File: src/rtl/cpu_ctrl_pkg.sv
// cpu_ctrl_pkg: opcode, ALU-op and PC-select constants plus the control FSM state encoding
package cpu_ctrl_pkg;

    localparam logic [5:0] OP_R    = 6'h00;
    localparam logic [5:0] OP_ADDI = 6'h08;
    localparam logic [5:0] OP_LW   = 6'h23;
    localparam logic [5:0] OP_SW   = 6'h2B;
    localparam logic [5:0] OP_BEQ  = 6'h04;
    localparam logic [5:0] OP_J    = 6'h02;
    localparam logic [5:0] OP_HALT = 6'h3F;

    localparam logic [5:0] ALU_ADD = 6'h20;
    localparam logic [5:0] ALU_SUB = 6'h22;

    localparam logic [1:0] PC_PLUS1 = 2'd0;
    localparam logic [1:0] PC_IMM   = 2'd1;
    localparam logic [1:0] PC_ADDR  = 2'd2;

    typedef enum logic [3:0] {
        ST_FETCH,
        ST_DECODE,
        ST_STALL,
        ST_EXEC,
        ST_MEM,
        ST_WB,
        ST_BRANCH,
        ST_JUMP,
        ST_HALT
    } state_t;

endpackage

File: src/rtl/ctrl_decoder.sv
// ctrl_decoder: combinational instruction classifier feeding the control FSM
module ctrl_decoder
    import cpu_ctrl_pkg::*;
(
    input  logic [5:0] opcode,
    input  logic [5:0] funct,
    output logic       is_r,
    output logic       is_i,
    output logic       is_j,
    output logic [5:0] opcode_alu,
    output logic       reads_rt,
    output logic       is_load,
    output logic       is_store,
    output logic       is_branch,
    output logic       illegal
);

    logic is_addi;
    logic is_halt;

    // Classify the opcode; HALT is legal but belongs to no class
    always_comb begin
        is_r       = opcode == OP_R;
        is_addi    = opcode == OP_ADDI;
        is_load    = opcode == OP_LW;
        is_store   = opcode == OP_SW;
        is_branch  = opcode == OP_BEQ;
        is_j       = opcode == OP_J;
        is_halt    = opcode == OP_HALT;
        is_i       = is_addi || is_load || is_store || is_branch;
        opcode_alu = is_r ? funct : is_branch ? ALU_SUB : is_i ? ALU_ADD : 6'h00;
        reads_rt   = is_r || is_store || is_branch;
        illegal    = !(is_r || is_i || is_j || is_halt);
    end

endmodule

File: src/rtl/cpu_control_fsm.sv
// cpu_control_fsm: multi-cycle control unit driving all datapath strobes, with hazard stalls and counters
module cpu_control_fsm
    import cpu_ctrl_pkg::*;
#(
    parameter int CNT_WIDTH = 16
) (
    input  logic                 clk,
    input  logic                 rst,
    input  logic [5:0]           opcode,
    input  logic [5:0]           funct,
    input  logic                 is_alu_zero,
    input  logic                 is_full_rnum1,
    input  logic                 is_full_rnum2,
    output logic                 is_load_PC,
    output logic [1:0]           control_mux_for_PC,
    output logic                 is_write_reg,
    output logic                 is_write_mem,
    output logic                 is_write_from_mem,
    output logic                 is_R_type,
    output logic                 is_I_type,
    output logic                 is_J_type,
    output logic [5:0]           opcode_alu,
    output logic                 is_nop,
    output logic                 halted,
    output logic [CNT_WIDTH-1:0] retired,
    output logic [CNT_WIDTH-1:0] stall_cycles
);

    state_t     state;
    state_t     ns;
    logic [5:0] ir_op;
    logic [5:0] ir_funct;
    logic       d_is_r;
    logic       d_is_i;
    logic       d_is_j;
    logic [5:0] d_opcode_alu;
    logic       d_reads_rt;
    logic       d_is_load;
    logic       d_is_store;
    logic       d_is_branch;
    logic       d_illegal;
    logic       hazard;
    logic       body;
    logic       sw_done;

    ctrl_decoder u_dec (
        .opcode     (ir_op),
        .funct      (ir_funct),
        .is_r       (d_is_r),
        .is_i       (d_is_i),
        .is_j       (d_is_j),
        .opcode_alu (d_opcode_alu),
        .reads_rt   (d_reads_rt),
        .is_load    (d_is_load),
        .is_store   (d_is_store),
        .is_branch  (d_is_branch),
        .illegal    (d_illegal)
    );

    // Next-state selection; outputs are decoded from the next state so they are registered
    always_comb begin
        hazard  = is_full_rnum1 || (d_reads_rt && is_full_rnum2);
        ns      = ST_FETCH;
        case (state)
            ST_FETCH:  ns = ST_DECODE;
            ST_DECODE: ns = (ir_op == OP_HALT || d_illegal) ? ST_HALT :
                            d_is_j ? ST_JUMP : hazard ? ST_STALL : ST_EXEC;
            ST_STALL:  ns = hazard ? ST_STALL : ST_EXEC;
            ST_EXEC:   ns = (d_is_load || d_is_store) ? ST_MEM :
                            d_is_branch ? ST_BRANCH : ST_WB;
            ST_MEM:    ns = d_is_load ? ST_WB : ST_FETCH;
            ST_HALT:   ns = ST_HALT;
            default:   ns = ST_FETCH;
        endcase
        body    = ns inside {ST_STALL, ST_EXEC, ST_MEM, ST_WB, ST_BRANCH};
        sw_done = ns == ST_MEM && d_is_store;
    end

    // State, instruction register, registered strobes and counters; the PC select taken on
    // entry to BRANCH doubles as the zero-flag register sampled at the end of EXEC
    always_ff @(posedge clk or negedge rst) begin
        if (!rst) begin
            state              <= ST_FETCH;
            ir_op              <= '0;
            ir_funct           <= '0;
            is_load_PC         <= 1'b0;
            control_mux_for_PC <= PC_PLUS1;
            is_write_reg       <= 1'b0;
            is_write_mem       <= 1'b0;
            is_write_from_mem  <= 1'b0;
            is_R_type          <= 1'b0;
            is_I_type          <= 1'b0;
            is_J_type          <= 1'b0;
            opcode_alu         <= '0;
            is_nop             <= 1'b0;
            halted             <= 1'b0;
            retired            <= '0;
            stall_cycles       <= '0;
        end else begin
            state <= ns;
            if (state == ST_FETCH) begin
                ir_op    <= opcode;
                ir_funct <= funct;
            end
            is_load_PC         <= ns == ST_WB || ns == ST_BRANCH || ns == ST_JUMP || sw_done;
            control_mux_for_PC <= ns == ST_JUMP ? PC_ADDR :
                                  (ns == ST_BRANCH && is_alu_zero) ? PC_IMM : PC_PLUS1;
            is_write_reg       <= ns == ST_WB;
            is_write_mem       <= sw_done;
            is_write_from_mem  <= ns == ST_WB && d_is_load;
            is_R_type          <= body && d_is_r;
            is_I_type          <= body && d_is_i;
            is_J_type          <= ns == ST_JUMP;
            opcode_alu         <= body ? d_opcode_alu : 6'h00;
            is_nop             <= ns == ST_STALL;
            halted             <= ns == ST_HALT;
            retired            <= retired + CNT_WIDTH'(is_load_PC);
            if (is_nop && stall_cycles != '1)
                stall_cycles <= stall_cycles + CNT_WIDTH'(1);
        end
    end

endmodule

File: config.mk
export PLATFORM = ihp-sg13g2
export DESIGN_NAME = cpu_control_fsm
export DESIGN_NICKNAME = d
export VERILOG_FILES = /design/src/rtl/cpu_ctrl_pkg.sv /design/src/rtl/ctrl_decoder.sv /design/src/rtl/cpu_control_fsm.sv
export SDC_FILE = /design/constraint.sdc
export NUM_CORES = 1
export LEC_CHECK = 0
export BUFFER_PORTS_ARGS = -buffer_cell sg13g2_buf_2
export CELL_PAD_IN_SITES_DETAIL_PLACEMENT = 1
export CELL_PAD_IN_SITES_GLOBAL_PLACEMENT = 1
export CORE_MARGIN = 20
export CORE_UTILIZATION = 30
export DETAILED_ROUTE_END_ITERATION = 10
export GPL_ROUTABILITY_DRIVEN = 0
export PLACE_DENSITY = 0.58
export SYNTH_ARGS = -nofsm -noshare
export SYNTH_HDL_FRONTEND = slang
export SYNTH_HIERARCHICAL = 1
export SYNTH_SLANG_ARGS = --single-unit
File: constraint.sdc
create_clock -name clk -period 1.2 [get_ports clk]
set_input_delay 0.3 -clock clk [delete_from_list [all_inputs] [get_ports clk]]
set_output_delay 0.3 -clock clk [all_outputs]
set_load 0.05 [all_outputs]
==> impl_metrics.yaml, run 1 <==
worst_setup_path:
  r2r-start: "ir_op[2]"
  cp_slowest_cell: "dfrbpq_2"
  critPathLaunch: "ir_op[2]"
  slowest_delay_ps: 200
  cp_num_buf_inv: 2
  crit_family: "simple AND/OR/NAND/NOR gates"
  crit_chain: "nor2_2 -> buf_1 -> nand2_2 -> nor4_2 -> nor2b_1 -> nor3_2 -> a22oi_1 -> buf_8 -> nor3_2"
  worst_ep_arrival_time_ps: 1440
  start_kind: "register"
  endpoint: "is_I_type"
  worst-r2r-cell-count: 9
  path_max_fanout: 8
  r2r-end: "is_I_type"
  endpoint_kind: "register"
  path_class: "register to register"
  rrSetupSlack_ps: -40
  critPathMostFrequentCell: "nor3_2"
  critical_path_depth: 9
  required_ps: 1400
global_route:
  grt_max_degree: 17
  grt_usage: 0.0501
  grt_pass1_wl_um: 16700
  grt_overflow: 0
  grt_pass1_vias: 2528
  antenna_found_initial: 0
sta:
  timing.hold.ws_ps: 138
  slew_viol_final: 0
  setup_viol: 9
  relSlewSlack: 0.907
  max_freq_ghz: 0.805
  worst_pin_slew_ps: 233
  grt_setup_unrepaired: "yes"
  fin_skew_ps: 4.00
  layout_min_cycle_time_ps: 1240
  post-route-period-util: 1.04
  fin_setup_tns_ps: -279
  drv_fanout: 1
  worst_slack_ps: -42.5
  hold_viol: 0
yosys:
  syn_inst: 280
  yosys_most_used_dff: "dfrbpq_1"
  syn_area_sq_um: 5300
  synthTopCellsByArea: "dfrbpq_1 (58%), mux2_1 (4.8%), xnor2_1 (4.1%)"
  yosysWarnings: 4
  syn_nets: 297
  syn_area_per_cell_sq_um: 18.9
  synth_top_cell_by_area: "dfrbpq_1"
  synth-seq-cells: 63
  synthDistinctLibCells: 31
  yosysSeqAreaShare: 0.582
  yosysTopAreaCellShare: 0.582
cts:
  clk_path_buf_depth: 2
  cts_tree: "done"
  hold_buffers: 0
  cts_root_buf: "buf_4"
  cts.reportedPaths.clkPinSlew_ps: 30
  htree_levels: 4
  cts_made_buffers: 17
  clk_latency_ps: 330
  cts_sinks: 63
route:
  drc: 0
  vias_per_cell: 5.52
  vias: 2297
  drt_first_pass_iters: 4
  routed_wl_um: 11100
  drtIter0Drc: 91
  detail-route-antenna-nets: 0
  wl_per_cell_um: 26.6
placed_design:
  hpwl_um: 8340
  placedCellCount: 385
  port_buffers: 65
  place_area_sq_um: 6290
  pre_cts_slack_ps: -57.4
pwr:
  powerDensity_nw_per_um2: 1000
  power.share.clock: 0.228
  p_total_mw: 6.96
  cellLeakagePower_nw: 630
  pwr-share-comb: 0.264
  pwr-share-seq: 0.508
  swShare: 0.251
  p_int_mw: 5.21
  peakVddDrop_mv: 11.6
  p_sw_mw: 1.75
run:
  cap_violations: 0
die:
  pin_count: 66
  dieArea_sq_um: 29900
  die-width_um: 173
  core_area_sq_um: 17000
  floorplan.initialDensity: 0.311
  rows: 34
  die_y_um: 173
  tapCellCount: 0
run_status:
  violations: "max-fanout violations, negative setup slack"
  status: "finished, violations left"
cells_and_area:
  fin_cells: 416
  nets: 434
  antenna_cells: 0
  top_regs: "retired (16), stall_cycles (16)"
  area_delta_synth_final_pct: 31.1
  fin_util: 0.408
  final_layout_size_suffix_gt1_frac: 0.329
  final_cell_area_sq_um: 6950
hold_path:
  holdCritPathClass: "input pin to register"
## cell families (layout without fill, tap and decap cells)
logic type / count (synthesis) / count (layout) / share of synthesized area
flops: 63 / 63 / 0.582
buf+inv: 27 / 163 / 0.0328
simple gates: 127 / 127 / 0.226
xor+xnor: 23 / 23 / 0.0630
mux: 14 / 14 / 0.0479
compound gates: 26 / 26 / 0.0482
## routing by layer
layer,track usage,wire length [um]
Metal2,0.123,6190
Metal4,0,32
Metal5,0,0
Metal3,0.0820,4850
## cell type report
class                   instances  area [sq um]
fillers                      1198         10100
flip-flops and latches         63          3090
multi-input cells             190          2190
repair buffers                127          1180
clock buffers                  17           392
inverters                      18          98.0
clock inverters                 1          5.44
## placed cells by master (no fill, tap or decap), types with 5 or more instances in the layout
master    synthesis  final
a21oi_1          16     13
and2_1           18     15
and4_1            5      5
buf_1             6     42
buf_2             2     75
buf_4             1      6
buf_8             0     21
dfrbpq_1         63     59
inv_1            18     19
mux2_1           14     14
nand2_1          13     11
nand2b_1          6      5
nand3_1           9      9
nand4_1           8      8
nor2_1           21     18
nor3_1           19      8
nor3_2            0     11
or2_1             9      9
xnor2_1          15     15
xor2_1            8      8
## timing repair
action	CTS	global route
setup buffers	0	13
endpoints found under the setup margin	12	19
pin swaps	4	18
endpoints found under the hold margin	0	0
resized for setup	11	25
## worst min-delay path by stage
stage                      from                     to  slack [ps]  depth (start not counted)
finish              is_alu_zero  control_mux_for_PC[0]         140                          2
global route        is_alu_zero  control_mux_for_PC[0]         120                          2
CTS                 is_alu_zero  control_mux_for_PC[0]         130                          2
detailed placement  retired[15]            retired[15]         270                          1
global placement    retired[15]            retired[15]         270                          1
floorplan              state[2]                 halted         290                          1
## cell usage after synthesis (all sizes together) (8+ instances only)
cell	n
nor2	21
and2	18
a21oi	16
nand4	8
dfrbpq	63
or2	9
mux2	14
nor3	19
xnor2	15
buf	9
inv	18
xor2	8
nand2	14
nand3	9
nor4	8
## power groups by stage
stage,clock (mW),sequential (mW),combinational [mW]
final,1.59,3.54,1.84
after global placement,0,3.54,1.62
after floorplan,0,3.76,0.811
after global routing,1.73,3.57,2.01
after CTS,1.64,3.54,1.68
after detailed placement,0,3.55,1.64
Note: power is estimated with default switching activity, not from simulation.
==> run 2, diff against run 1 <==
- CORE_ASPECT_RATIO: unset -> 0.8
==> impl_metrics.yaml, run 2 (synthesized netlist as in run 1, its figures left out) <==
route:
  detail-route-antenna-nets: 0
  drc: 0
  routed_wl_um: 11100
  drtIter0Drc: 105
  vias_per_cell: 5.80
  drt_first_pass_iters: 4
  wl_per_cell_um: 27.3
  vias: 2355
cts:
  cts.reportedPaths.clkPinSlew_ps: 30
  cts_sinks: 63
  cts_tree: "done"
  cts_made_buffers: 17
  cts_root_buf: "buf_8"
  clk_path_buf_depth: 2
  clk_latency_ps: 290
  hold_buffers: 0
  htree_levels: 4
hold_path:
  holdCritPathClass: "input pin to register"
  holdPathStages: 2
sta:
  worst_slack_ps: -3.43
  setup_viol: 1
  worst_pin_slew_ps: 231
  max_freq_ghz: 0.831
  timing.hold.ws_ps: 168
  layout_min_cycle_time_ps: 1200
  drv_fanout: 1
  hold_viol: 0
  fin_setup_tns_ps: -3.43
  grt_setup_unrepaired: "yes"
  relSlewSlack: 0.908
  slew_viol_final: 0
  post-route-period-util: 1.00
  fin_skew_ps: 5.52
global_route:
  antenna_found_initial: 0
  grt_pass1_wl_um: 17500
  grt_pass1_vias: 2581
  grt_max_degree: 17
  grt_usage: 0.0508
  grt_overflow: 0
placed_design:
  place_area_sq_um: 6220
  hpwl_um: 8620
  port_buffers: 65
  placedCellCount: 382
cells_and_area:
  area_delta_synth_final_pct: 35.2
  fin_cells: 406
  nets: 424
  final_cell_area_sq_um: 7170
  top_regs: "retired (16), stall_cycles (16)"
  final_layout_size_suffix_gt1_frac: 0.323
  fin_util: 0.426
  mostFrequentLayoutCells: "buf_2 (76), dfrbpq_1 (58), buf_1 (34)"
  mostFrequentLayoutCell: "buf_2"
  antenna_cells: 0
worst_setup_path:
  slowest_delay_ps: 210
  path_max_fanout: 5
  worst_ep_arrival_time_ps: 1360
  required_ps: 1350
  crit_chain: "and2_2 -> buf_1 -> and2_1 -> a22oi_1 -> buf_2 -> nor4_2 -> a22oi_1 -> o21ai_1"
  start_kind: "register"
  critPathMostFrequentCell: "a22oi_1"
  endpoint_kind: "register"
  path_class: "register to register"
  cp_slowest_cell: "dfrbpq_2"
  worst-r2r-cell-count: 8
die:
  pin_count: 66
  dieArea_sq_um: 30000
  core_area_sq_um: 16800
  rows: 30
  die_y_um: 159
  die-width_um: 189
  tapCellCount: 0
  floorplan.initialDensity: 0.315
pwr:
  pwr-share-seq: 0.445
  power.share.clock: 0.342
  peakVddDrop_mv: 7.83
  powerDensity_nw_per_um2: 1120
  pwr-share-comb: 0.213
  swShare: 0.234
  cellLeakagePower_nw: 625
  p_int_mw: 6.15
  p_sw_mw: 1.87
run_status:
  status: "finished, violations left"
  violations: "max-fanout violations, negative setup slack"
run:
  cap_violations: 0
==> run 2: cell count changes in the layout (fill, tap and decap cells not counted), moves of 2 or more <==
cell / delta
nand2_2: -2
buf_8: -16
inv_2: +2
buf_4: -3
inv_1: -2
buf_1: -8
buf_16: +16
nand2_1: +2
nor3_2: -4
nor3_1: +4
==> run 2: layout make-up <==
| type | instances | area [sq um] |
|---|---|---|
| Fill cell | 1111 | 9650 |
| Sequential cell | 63 | 3100 |
| Multi-Input combinational cell | 190 | 2140 |
| Timing Repair Buffer | 117 | 1070 |
| Clock buffer | 17 | 749 |
| Inverter | 18 | 102 |
| Clock inverter | 1 | 5.44 |
==> run 2: repair_timing <==
action	4_1_cts	5_1_grt
pin swaps	1	22
gates resized for setup	9	26
setup buffers	0	6
setup endpoints to repair	4	20
==> run 2: path summary, 6_finish.rpt <==
kind / start / endpoint / slack (ps)
worst max-delay path: ir_op[5] / state[0] / -3
worst min-delay path: is_alu_zero / control_mux_for_PC[0] / 170
worst max register to register: ir_op[5] / state[0] / -3
worst min register to register: retired[15] / retired[15] / 280
max in group asynchronous: rst / is_I_type / 610
min in group asynchronous: rst / is_write_mem / 250
==> run 2: layer usage <==
metal   vias to the layer above  wire [um]  global-route usage
Metal5                        -          0                   0
Metal4                        0         93                   0
Metal3                       16       5300              0.0882
Metal2                     1077       5680               0.118
Metal1                     1262          -                   -
==> run 2: stage by stage <==
| stage | power [mW] | worst slack [ps] |
|---|---|---|
| after CTS | 7.91 | -11.2 |
| after detailed placement | 5.11 | -43.4 |
| after global routing | 8.35 | -56.6 |
| after floorplan | 4.57 | -30.8 |
| final | 8.02 | -3.43 |
| after global placement | 5.10 | -53.7 |
==> run 2: power groups by stage <==
stage	Clock, mW	Combinational (mW)	Sequential, mW
finish	2.74	1.71	3.57
global route	2.88	1.86	3.61
CTS	2.78	1.58	3.55
detailed placement	0	1.54	3.57
global placement	0	1.53	3.57
floorplan	0	0.811	3.76
==> run 2: critical path, delay by kind of cell (launching register included) <==
family	cells	cell delay (ps)
compound gates	3	320
buf+inv	2	210
flops	1	210
simple gates	3	340
==> run 3, diff against run 2 <==
- RECOVER_POWER: unset -> 50
- SETUP_SLACK_MARGIN: unset -> 0.02
==> impl_metrics.yaml, run 3 (synthesized netlist as in run 1, its figures left out) <==
hold_path:
  whs_endpoint: "control_mux_for_PC[0]"
  min_from: "is_alu_zero"
  holdPathStages: 2
  holdCritPathClass: "input pin to register"
sta:
  fin_skew_ps: 6.91
  layout_min_cycle_time_ps: 1200
  drv_fanout: 1
  hold_viol: 0
  relSlewSlack: 0.906
  grt_setup_unrepaired: "yes"
  timing.hold.ws_ps: 150
  slew_viol_final: 0
  post-route-period-util: 0.997
  max_freq_ghz: 0.836
  worst_pin_slew_ps: 236
  setup_viol: 0
route:
  drt_first_pass_iters: 4
  drc: 0
  vias_per_cell: 5.59
  dr_wl_metal4_um: 32
  wl_metal2_um: 5930
  wl_metal3_um: 5040
  dr.max_layer_used: "Metal4"
  vias: 2331
  routed_wl_um: 11000
  wl_per_cell_um: 26.4
  drtIter0Drc: 95
  detail-route-antenna-nets: 0
pwr:
  pwr-share-comb: 0.210
  p_total_mw: 8.26
  p_sw_mw: 1.95
  swShare: 0.237
  powerDensity_nw_per_um2: 1140
  cellLeakagePower_nw: 614
  power.share.clock: 0.357
  peakVddDrop_mv: 12.0
  pwr-share-seq: 0.433
  p_int_mw: 6.30
run_status:
  status: "finished, violations left"
  violations: "max-fanout violations"
placed_design:
  placedCellCount: 378
  hpwl_um: 8220
  port_buffers: 65
  place_area_sq_um: 6240
worst_setup_path:
  crit_family: "simple AND/OR/NAND/NOR gates"
  endpoint_kind: "register"
  worst_ep_arrival_time_ps: 1370
  cp_slowest_cell: "dfrbpq_2"
  worst-r2r-cell-count: 8
  crit_chain: "and2_2 -> nand3_1 -> nor2_2 -> buf_2 -> nand2b_2 -> a21oi_2 -> a221oi_1 -> or3_1"
  slowest_delay_ps: 190
  start_kind: "register"
  r2r-end: "is_load_PC"
  cp_num_buf_inv: 1
  path_max_fanout: 4
  path_class: "register to register"
  r2r-start: "ir_op[5]"
  required_ps: 1370
  rrSetupSlack_ps: 3
die:
  tapCellCount: 0
  dieArea_sq_um: 30000
  floorplan.initialDensity: 0.315
  rows: 30
  die_y_um: 159
  pin_count: 66
  die-width_um: 189
  core_area_sq_um: 16800
cells_and_area:
  nets: 421
  area_delta_synth_final_pct: 36.6
  final_layout_size_suffix_gt1_frac: 0.290
  final_cell_area_sq_um: 7250
  fin_cells: 417
  mostFrequentLayoutCell: "buf_1"
  antenna_cells: 0
  fin_util: 0.431
  n_fill_cell: 1134
  top_regs: "retired (16), stall_cycles (16)"
  mostFrequentLayoutCells: "buf_1 (65), buf_2 (56), dfrbpq_1 (48)"
global_route:
  grt_pass1_vias: 2566
  grt_usage: 0.0511
  grt_overflow: 0
  grt_max_degree: 17
  antenna_found_initial: 0
  grt_pass1_wl_um: 17300
cts:
  cts.reportedPaths.clkPinSlew_ps: 30
  cts_tree: "done"
  cts_root_buf: "buf_8"
  hold_buffers: 0
  clk_latency_ps: 290
  cts_sinks: 63
  clk_path_buf_depth: 2
  htree_levels: 4
  cts_made_buffers: 17
run:
  cap_violations: 0
run 3: area by class of cell:
class	count	area [sq um]	area share
clock buffer	31	851	0.117
clock inverter	1	5.44	0.000751
inverter	18	98.0	0.0135
multi-input combinational	190	2160	0.298
sequential	63	3110	0.430
timing repair buffer	114	1020	0.140
run 3: power groups by stage:
stage	registers (mW)	clock network, mW	logic (mW)
after floorplan	3.77	0	0.811
after global placement	3.57	0	1.57
after detailed placement	3.58	0	1.58
after CTS	3.56	3.00	1.61
after global routing	3.62	3.09	1.88
final	3.57	2.95	1.73
run 3: how the worst max path moves through the flow:
stage,to,slack (ps),startpoint,cells after the start
2_1_floorplan,is_load_PC,-10,ir_op[2],8
3_3_place_gp,is_load_PC,-20,ir_op[5],8
3_5_place_dp,is_load_PC,-30,ir_op[1],8
4_1_cts,state[0],20,ir_op[2],8
5_1_grt,is_R_type,-70,ir_op[2],8
6_report,is_load_PC,3,ir_op[5],8
run 3: per-layer routing:
metal | global-route usage | vias up
Metal2 | 0.123 | 1051
Metal1 | - | 1274
Metal4 | 0 | 0
Metal3 | 0.0857 | 6
Metal5 | 0 | -
run 3: per-stage QoR:
step           setup TNS (ps)  setup slack, ps
2_1_floorplan           -9.72            -9.72
3_3_place_gp            -18.2            -17.7
3_5_place_dp            -64.4            -32.6
4_1_cts                     0             20.6
5_1_grt                  -262            -73.2
6_report                    0             3.16
run 3: what timing repair did:
action | CTS | global route
resized for setup | 9 | 20
pin swaps | 4 | 13
gates cloned | 0 | 0
setup buffers | 0 | 7
endpoints found under the setup margin | 13 | 14
run 3: worst reg2reg max path, stage by stage (launching register included):
cell and delay (ps):
dfrbpq_2 190, and2_2 120, nand3_1 110, nor2_2 100, buf_2 110, nand2b_2 100, a21oi_2 60, a221oi_1 160
or3_1 130
